`src/rtl/proj_param_pkg.sv`:
```
// Project-wide sizing parameters shared by chip-level blocks.
//   PROJ_GPIO : number of GPIO pads on the chip
package proj_param_pkg;

  localparam int unsigned PROJ_GPIO = 8;

endpackage

```
`src/rtl/verilab_chip_gpio_pkg.sv`:
```
// Shared types and sizing helpers for the GPIO edge-capture block.
//   gpio_cap_state_e : clear-handshake FSM states
//   cnt_width()      : bits needed to hold a count of 0..max_count
//   init_cycles()    : cycles spent in INIT before the debounce logic takes over
package verilab_chip_gpio_pkg;

  typedef enum logic [1:0] {
    INIT,
    IDLE,
    ACK
  } gpio_cap_state_e;

  localparam int unsigned SYNC_STAGES_DEFAULT     = 2;
  localparam int unsigned DEBOUNCE_CYCLES_DEFAULT = 4;
  localparam int unsigned INIT_CYCLES = SYNC_STAGES_DEFAULT + DEBOUNCE_CYCLES_DEFAULT;

  function automatic int unsigned cnt_width(int unsigned max_count);
    return (max_count < 1) ? 1 : $clog2(max_count + 1);
  endfunction

  function automatic int unsigned init_cycles(int unsigned sync_stages,
                                              int unsigned debounce_cycles);
    return sync_stages + debounce_cycles;
  endfunction

endpackage

```
`src/rtl/verilab_chip_gpio_debounce.sv`:
```
// One GPIO bit: synchroniser chain, debounce counter and commit pulses.
//   clk_i    : clock
//   rst_i    : asynchronous active-high reset
//   gpio_i   : raw pad input, asynchronous to clk_i
//   bypass_i : while high, filt_o follows the synchronised input with no debounce
//   filt_o   : debounced level
//   rise_o   : one-cycle pulse, high in the cycle filt_o commits 0->1
//   fall_o   : one-cycle pulse, high in the cycle filt_o commits 1->0
module verilab_chip_gpio_debounce
  import verilab_chip_gpio_pkg::*;
#(
  parameter int unsigned SyncStages     = 2,
  parameter int unsigned DebounceCycles = 4
) (
  input  logic clk_i,
  input  logic rst_i,
  input  logic gpio_i,
  input  logic bypass_i,
  output logic filt_o,
  output logic rise_o,
  output logic fall_o
);

  localparam int unsigned CntW = cnt_width(DebounceCycles);
  localparam logic [CntW-1:0] CntMax = CntW'(DebounceCycles - 1);

  logic [SyncStages-1:0] sync_q;
  logic                  sync;
  logic                  filt_q, filt_d;
  logic [CntW-1:0]       cnt_q, cnt_d;

  assign sync = sync_q[SyncStages-1];

  always_comb begin
    filt_d = filt_q;
    cnt_d  = cnt_q;
    rise_o = 1'b0;
    fall_o = 1'b0;
    if (bypass_i) begin
      filt_d = sync;
      cnt_d  = '0;
    end else if (sync == filt_q) begin
      cnt_d = '0;
    end else if (cnt_q == CntMax) begin
      // Input has differed for DebounceCycles consecutive cycles: commit.
      filt_d = sync;
      cnt_d  = '0;
      rise_o = sync;
      fall_o = ~sync;
    end else begin
      cnt_d = cnt_q + CntW'(1);
    end
  end

  always_ff @(posedge clk_i or posedge rst_i) begin
    if (rst_i) begin
      sync_q <= '0;
      filt_q <= 1'b0;
      cnt_q  <= '0;
    end else begin
      sync_q <= {sync_q[SyncStages-2:0], gpio_i};
      filt_q <= filt_d;
      cnt_q  <= cnt_d;
    end
  end

  assign filt_o = filt_q;

endmodule

```
`src/rtl/verilab_chip_gpio_edge_capture.sv`:
```
// GPIO input stage: per-pin synchronise + debounce, sticky rise/fall capture,
// level interrupt, and a valid/ready port for firmware to clear captured bits.
//   clk, rst          : clock, asynchronous active-high reset
//   gpio_in           : raw pad inputs
//   rise_en, fall_en  : per-bit capture enables, sampled on the commit cycle
//   clr_valid/ready   : clear handshake; clr_mask sampled on acceptance
//   gpio_filt         : debounced pin levels
//   status            : sticky edge-capture bits
//   irq               : OR of status
module verilab_chip_gpio_edge_capture
  import verilab_chip_gpio_pkg::*;
#(
  parameter int unsigned GPIO            = proj_param_pkg::PROJ_GPIO,
  parameter int unsigned SYNC_STAGES     = SYNC_STAGES_DEFAULT,
  parameter int unsigned DEBOUNCE_CYCLES = DEBOUNCE_CYCLES_DEFAULT
) (
  input  logic            clk,
  input  logic            rst,
  input  logic [GPIO-1:0] gpio_in,
  input  logic [GPIO-1:0] rise_en,
  input  logic [GPIO-1:0] fall_en,
  input  logic            clr_valid,
  input  logic [GPIO-1:0] clr_mask,
  output logic            clr_ready,
  output logic [GPIO-1:0] gpio_filt,
  output logic [GPIO-1:0] status,
  output logic            irq
);

  localparam int unsigned InitCycles = init_cycles(SYNC_STAGES, DEBOUNCE_CYCLES);
  localparam int unsigned InitW      = cnt_width(InitCycles);
  localparam logic [InitW-1:0] InitMax = InitW'(InitCycles - 1);

  gpio_cap_state_e   state_q;
  logic [InitW-1:0]  init_cnt_q;
  logic              clr_ready_q;
  logic [GPIO-1:0]   rise, fall, set;
  logic [GPIO-1:0]   status_q, status_d;
  logic              bypass;
  logic              clr_accept;

  // During INIT the filters track their inputs directly so pins already high
  // at reset release settle without being reported as edges.
  assign bypass = (state_q == INIT);

  for (genvar i = 0; i < GPIO; i++) begin : g_bit
    verilab_chip_gpio_debounce #(
      .SyncStages    (SYNC_STAGES),
      .DebounceCycles(DEBOUNCE_CYCLES)
    ) u_debounce (
      .clk_i   (clk),
      .rst_i   (rst),
      .gpio_i  (gpio_in[i]),
      .bypass_i(bypass),
      .filt_o  (gpio_filt[i]),
      .rise_o  (rise[i]),
      .fall_o  (fall[i])
    );
  end

  assign clr_accept = clr_valid && clr_ready_q;
  assign set        = (rise & rise_en) | (fall & fall_en);

  always_ff @(posedge clk or posedge rst) begin
    if (rst) begin
      state_q     <= INIT;
      init_cnt_q  <= '0;
      clr_ready_q <= 1'b0;
    end else begin
      case (state_q)
        INIT: begin
          if (init_cnt_q == InitMax) begin
            state_q     <= IDLE;
            clr_ready_q <= 1'b1;
          end else begin
            init_cnt_q <= init_cnt_q + InitW'(1);
          end
        end
        IDLE: begin
          if (clr_valid) begin
            state_q     <= ACK;
            clr_ready_q <= 1'b0;
          end
        end
        ACK: begin
          state_q     <= IDLE;
          clr_ready_q <= 1'b1;
        end
        default: begin
          state_q     <= INIT;
          clr_ready_q <= 1'b0;
        end
      endcase
    end
  end

  // Clear is applied before the set so a same-cycle commit keeps its bit.
  always_comb begin
    status_d = status_q;
    if (!bypass) begin
      if (clr_accept) begin
        status_d = status_d & ~clr_mask;
      end
      status_d = status_d | set;
    end
  end

  always_ff @(posedge clk or posedge rst) begin
    if (rst) begin
      status_q <= '0;
    end else begin
      status_q <= status_d;
    end
  end

  assign status    = status_q;
  assign irq       = |status_q;
  assign clr_ready = clr_ready_q;

endmodule

```
`config.mk`:
```
export PLATFORM = asap7
export DESIGN_NAME = verilab_chip_gpio_edge_capture
export DESIGN_NICKNAME = d
export VERILOG_FILES = /design/src/rtl/proj_param_pkg.sv /design/src/rtl/verilab_chip_gpio_pkg.sv /design/src/rtl/verilab_chip_gpio_debounce.sv /design/src/rtl/verilab_chip_gpio_edge_capture.sv
export SDC_FILE = /design/constraint.sdc
export NUM_CORES = 1
export LEC_CHECK = 0
export BUFFER_PORTS_ARGS = -buffer_cell BUFx4_ASAP7_75t_R
export CELL_PAD_IN_SITES_DETAIL_PLACEMENT = 0
export CELL_PAD_IN_SITES_GLOBAL_PLACEMENT = 2
export CORE_AREA = 1 1 9.4 13.7
export CORNER = WC
export CTS_BUF_LIST = BUFx2_ASAP7_75t_R BUFx4_ASAP7_75t_R BUFx8_ASAP7_75t_R
export DETAILED_ROUTE_END_ITERATION = 7
export DIE_AREA = 0 0 10.4 14.7
export MAX_ROUTING_LAYER = M5
export PLACE_DENSITY = 0.89
export SYNTH_ARGS = -nofsm -noshare
export SYNTH_HDL_FRONTEND = slang
export SYNTH_HIERARCHICAL = 1
export SYNTH_MINIMUM_KEEP_SIZE = 0
export SYNTH_SLANG_ARGS = --single-unit
```
`constraint.sdc`:
```
# times in ps, capacitances in fF
create_clock -name clk -period 572 [get_ports clk]
set_clock_uncertainty 10 [all_clocks]
set_input_delay 28.6 -clock clk [delete_from_list [all_inputs] [get_ports clk]]
set_output_delay 28.6 -clock clk [all_outputs]
set_load 0.5 [all_outputs]
```
# Yosys cells after proc, flatten, opt, wreduce, memory -nomap -nowiden
# Cells that the tools add are included.
dict set report word_totals {
  input_bits 35
  reg_bits 62
  out_inout_bits 18
  wordCells 206
}
dict set report classes {
  n_reduce_logical 21
  bitwise_logic 15
  n_addsub 9
  n_eq_ne 29
  n_mux 104
}
# cell count
set op_table {}
lappend op_table {{$mux W1} 74}
lappend op_table {{$mux W3} 24}
lappend op_table {{$add A3 B1 Y3 const B} 9}
lappend op_table {{$and A8 B8 Y8} 3}
lappend op_table {{$eq A3 B2 Y1 const B} 8}
lappend op_table {{$reduce_and A2 Y1} 10}
lappend op_table {{$ne A2 B2 Y1 const B} 9}
lappend op_table {{$mux W8} 2}
lappend op_table {{$or A8 B8 Y8} 2}
lappend op_table {{$reduce_bool A2 Y1} 8}
lappend op_table {{$not A1 Y1} 9}
lappend op_table {{$eq A1 B1 Y1} 8}
lappend op_table {{$not A8 Y8} 1}
lappend op_table {{$reduce_or A8 Y1} 1}
lappend op_table {{$pmux W2 S3} 1}
lappend op_table {{$mux W2} 2}
lappend op_table {{$eq A3 B3 Y1 const B} 1}
lappend op_table {{$pmux W1 S3} 1}
lappend op_table {{$eq A2 B1 Y1 const B} 1}
lappend op_table {{$eq A2 B2 Y1 const B} 1}
lappend op_table {{$logic_not A2 Y1} 1}
lappend op_table {{$ne A2 B1 Y1 const B} 1}
lappend op_table {{$logic_and A1 B1 Y1} 1}

# Longest topological paths before layout
dict set report logic_depth {
  depth_word 7
  ltp_mapped 7
  mapped_depth_nobuf 7
}

# Hierarchy
# Netlist, hierarchy kept.
# module seq_area_each_um2 n_inst area_per_inst_um2 cells_each
set modules_own_cells {}
lappend modules_own_cells {verilab_chip_gpio_debounce 2.274 8 4.155 27}
lappend modules_own_cells {verilab_chip_gpio_edge_capture 4.928 1 10.527 78}

# Worst setup path before layout
# OpenSTA, ideal clock, no wires.
dict set report synth_timing {
  kind {register to register}
  startpoint {register state_q[1]}
  endpoint {register status_q[0], in the netlist status[0]}
  synth_period_minus_slack_ps 402.8
  arrival_time_ps 357.4
  path_slack_ps 169.2
  stages_incl_launch_ff 8
  setup_ps 35.3
  path_buffers 0
  required_time_ps 526.7
  path_cell_list {DFFASRHQNx1 NAND2x2 INVx4 INVx1 AND3x1 AND3x1 AO22x1 AO22x1}
}
dict set report synth_between {
  elab_chain_cells 5
  elab_cells_between_ends 7
  cone_classes {mux: 2; bitwise: 4; reduce/logical: 1}
}
# element line
set synth_lines {}
lappend synth_lines {{start: declaration} verilab_chip_gpio_edge_capture.sv:34} ;# gpio_cap_state_e state_q;
lappend synth_lines {{start signal: assignment} verilab_chip_gpio_edge_capture.sv:66} ;# state_q <= INIT;
lappend synth_lines {{start signal: assignment} verilab_chip_gpio_edge_capture.sv:73} ;# state_q <= IDLE;
lappend synth_lines {{start signal: assignment} verilab_chip_gpio_edge_capture.sv:81} ;# state_q <= ACK;
lappend synth_lines {{$logic_not A2 Y1} verilab_chip_gpio_edge_capture.sv:44} ;# assign bypass = (state_q == INIT);
lappend synth_lines {{named net bypass} verilab_chip_gpio_edge_capture.sv:39} ;# logic bypass;
lappend synth_lines {{$mux W1} verilab_chip_gpio_debounce.sv:39} ;# if (bypass_i) begin
lappend synth_lines {{named net rise[0]} verilab_chip_gpio_edge_capture.sv:37} ;# logic [GPIO-1:0] rise, fall, set;
lappend synth_lines {{$and A8 B8 Y8} verilab_chip_gpio_edge_capture.sv:62} ;# assign set = (rise & rise_en) | (fall & fall_en);
lappend synth_lines {{$or A8 B8 Y8} verilab_chip_gpio_edge_capture.sv:62}
lappend synth_lines {{$or A8 B8 Y8} verilab_chip_gpio_edge_capture.sv:104} ;# status_d = status_d | set;
lappend synth_lines {{end signal: assignment} verilab_chip_gpio_edge_capture.sv:112} ;# status_q <= status_d;
lappend synth_lines {{end: declaration} verilab_chip_gpio_edge_capture.sv:38} ;# logic [GPIO-1:0] status_q, status_d;
# The timed path passes the listed nets, and every way through them passes these cells.
# A chain may end at the register's enable or synchronous reset.

# Worst setup path in the final report
dict set report layout_timing {
  startpoint {register state_q[1]}
  endpoint {register status_q[3], in the netlist status[3]}
}
# The elaborated chain is that of the path after synthesis.

==> results.md <==
- Status: completed
- Clk root buf: BUFx4
- Drt pass-1 iters: 3
- Overall Global Routing Usage: 0.0852
- Period utilization: 0.871
- Final setup violation count: 0
- HPWL after DPL: 571 um
- Post-synthesis compound-gate area fraction: 0.150
- Max clock buf depth: 2
- Synthesis-to-layout area growth: 30.8%
- Largest family of logic cells by synthesized area: compound AO/OA/AOI/OAI gates
- Pin count of the biggest net entering global routing: 28
- Post-synthesis simple-gate area fraction: 0.147
- Wire per inst: between 1 and 1.5 um
- CP Buf/Inv Count: 3
- Crit Path Class: register to register
- CP max stage delay: between 100 and 150 ps
- Routed vias: a little under 3000
- Min cycle time layout: roughly 500 ps
- DRC errors left: 0
- Post-layout instance area: between 50 and 60 um^2
- Peak VDD IR: 1480 uV
- Leak: around 530 nW
- Post-synth top flop: DFFASRHQNx1
- Worst Tran Pin Value: around 170 ps
- M2 Use GR: 0.143
- Crit Path Max Fanout: 27
- Fraction of layout cells with a size suffix above 1: 0.333
- Commonest non-fill, non-tap cell in the layout: INVx1
- Clock transition at path regs: roughly 31 ps
- RSZ-0062 raised after global routing: false
- Slew Limit Fails: 0
- M4 Usage GRT: 0.0229
- Worst hold slack: 3.07 ps
- Synth unique cells: 24
- Startpoint types: register
- Inserted Clock Buffers: 9
- Post-CTS resize count: 0
- Post-synthesis adder-cell area fraction: 0
- Initial Util: 0.421
- Clock Latency Late Sink: slightly above 90 ps
- Via density: about 5.4
- Ant diodes: 0
- Worst path top cell family by delay: simple AND/OR/NAND/NOR gates
- Fmax: ~2.0 GHz
- Core ar.: just over 100 um^2
- Syn Area/Cell: approximately 0.15 um^2
- TritonCTS clock tree: done
- Sequential-to-total area share from yosys stat: 0.528
- First-pass GRT wire length: approximately 1300 um
- Element type at the critical path end: register
- Syn Inst Count: about 290
- # port buffers: 52
- CTS sink cnt: 61
- Yosys reg bits: about 60
- Filler cell count: 582
- H-tree levels: 3
- Detailed Route Iter0 Violations: 58
- Setup Fix Bufs, Post-CTS: 0
- Most frequent cells in the layout: INVx1 (70), BUFx4 (61), DFFASRHQNx1 (61), TIEHIx1 (61), BUFx2 (43)
- Most Crowded Layer GR: M2
- Routed Antenna Nets: 0
- Worst Hold Class: input port to register
- Final Hold Viols: 0
- Max_slew headroom: 0.463
- Core Rows: 46
- GRT overflow: 0
- DP Area: between 50 and 60 um^2
- Vias in the first global route: just under 3000
- Final net count: ~480
- PwrDens: about 5700 nW/um^2
- Die H: roughly 15 um
- Synth Cell Area: around 44 um^2
- Max cap viols: 0
- Ys async rst share: 1.00
- # IOs: between 50 and 60
- Critical Path RT: approximately 620 ps
- Ys Warns: 40
- Die Area: 153 um^2
- Cell at the slowest stage of the critical path: DFFASRHQNx1
- Gpl congestion: between 0.5 and 0.6
- Drt total wl: about 760 um
- CP arrival: 549 ps
- Worst-path cell chain: NAND2x2 > INVx4 > INVx1 > AND3x1 > AND3x1 > AO22x1 > BUFx2 > AO22x1
- Setup_tns: 0 ps
- Die W: 10.4 um
- Xor and xnor area share after synthesis: 0.0623
- GR Layer Usage M3: 0.127
## layer usage
| metal | part of all wire | up-vias | wire length (um) |
|---|---|---|---|
| M1 | - | 1173 | - |
| M2 | 0.40 | 1614 | 299 |
| M3 | 0.49 | 114 | 371 |
| M4 | 0.068 | 30 | 51 |
| M5 | 0.042 | 0 | 32 |
| M6 | 0 | 0 | 0 |
| M7 | 0 | - | 0 |
## final timing paths
path	startpoint	to	slack, ps	depth (start not counted)
worst max register to register	state_q[1]$_DFFE_PP0P_	status[3]$_DFFE_PP0N_	74	8
max in group asynchronous	rst	g_bit[2].u_debounce/sync_q[1]$_DFF_PP0_	483	4
worst min register to register	g_bit[3].u_debounce/sync_q[0]$_DFF_PP0_	g_bit[3].u_debounce/sync_q[1]$_DFF_PP0_	58	1
worst min-delay path	fall_en[4]	status[4]$_DFFE_PP0N_	3	3
min in group asynchronous	rst	init_cnt_q[1]$_DFFE_PP0P_	12	3
worst max-delay path	state_q[1]$_DFFE_PP0P_	status[3]$_DFFE_PP0N_	74	8
## cells by family (layout without fill, tap and decap cells)
| logic type | count (synthesis) | in the layout |
|---|---|---|
| AO/OA/AOI/OAI | 53 | 53 |
| XOR/XNOR | 17 | 17 |
| buffers and inverters | 82 | 183 |
| other | 9 | 61 |
| AND/OR/NAND/NOR | 72 | 72 |
| flip-flops | 61 | 61 |
## cells in the mapped netlist, drive strengths merged (2+ instances only)
cell       count  area share
AOI21          9       0.024
DFFASRHQN     61        0.53
AND4           2      0.0047
INV           72       0.073
NOR2           8       0.016
XOR2          16       0.059
AND2           8       0.016
AO22          16       0.048
BUF           10       0.030
TIEHI          9      0.0090
NAND2          2      0.0053
OR3            9       0.018
AND3          42       0.084
AO21          10       0.020
OA211          9       0.024
AOI211         8       0.032
## registers in the layout, summed over array words and instances (netlist names)
| register | cells |
|---|---|
| g_bit.u_debounce/cnt_q | 24 |
| g_bit.u_debounce/sync_q | 16 |
| g_bit.u_debounce/filt_o | 8 |
| status | 8 |
| init_cnt_q | 3 |
| state_q | 2 |
## worst register-to-register path, stage by stage, from the launching register on
cell and delay, ps:
DFFASRHQNx1 115, NAND2x2 60, INVx4 58, INVx1 51, AND3x1 50, AND3x1 37
AO22x1 33, BUFx2 25, AO22x1 31
## power breakdown
group	switching [mW]	internal, mW	leakage, nW
combinational	0.0500	0.0774	377
sequential	0.0236	0.112	136
clock	0.0363	0.0257	21.9
## stage by stage
stage               instances  setup WS (ps)  utilization  power [mW]
finish                    539           74.0        0.551       0.326
global route              539           54.9        0.551       0.340
CTS                       538           76.6        0.550       0.328
detailed placement        481           88.5        0.508       0.263
global placement          481            102        0.508       0.261
floorplan                 346            169            -       0.227
## cell type report
cell class,count,area [um^2],area share
clock buffer,9,0.919,0.0160
inverter,72,3.21,0.0560
clock inverter,7,0.496,0.00866
tap,92,2.68,0.0469
sequential,61,23.1,0.404
multi-input combinational,142,15.7,0.275
tie,61,2.67,0.0466
timing repair buffer,95,8.44,0.147
## repair_timing
action,in CTS,in global routing
hold endpoints to repair,77,1
hold buffers,41,1
endpoints found under the setup margin,0,0
Power figures use the tool's default switching activity.
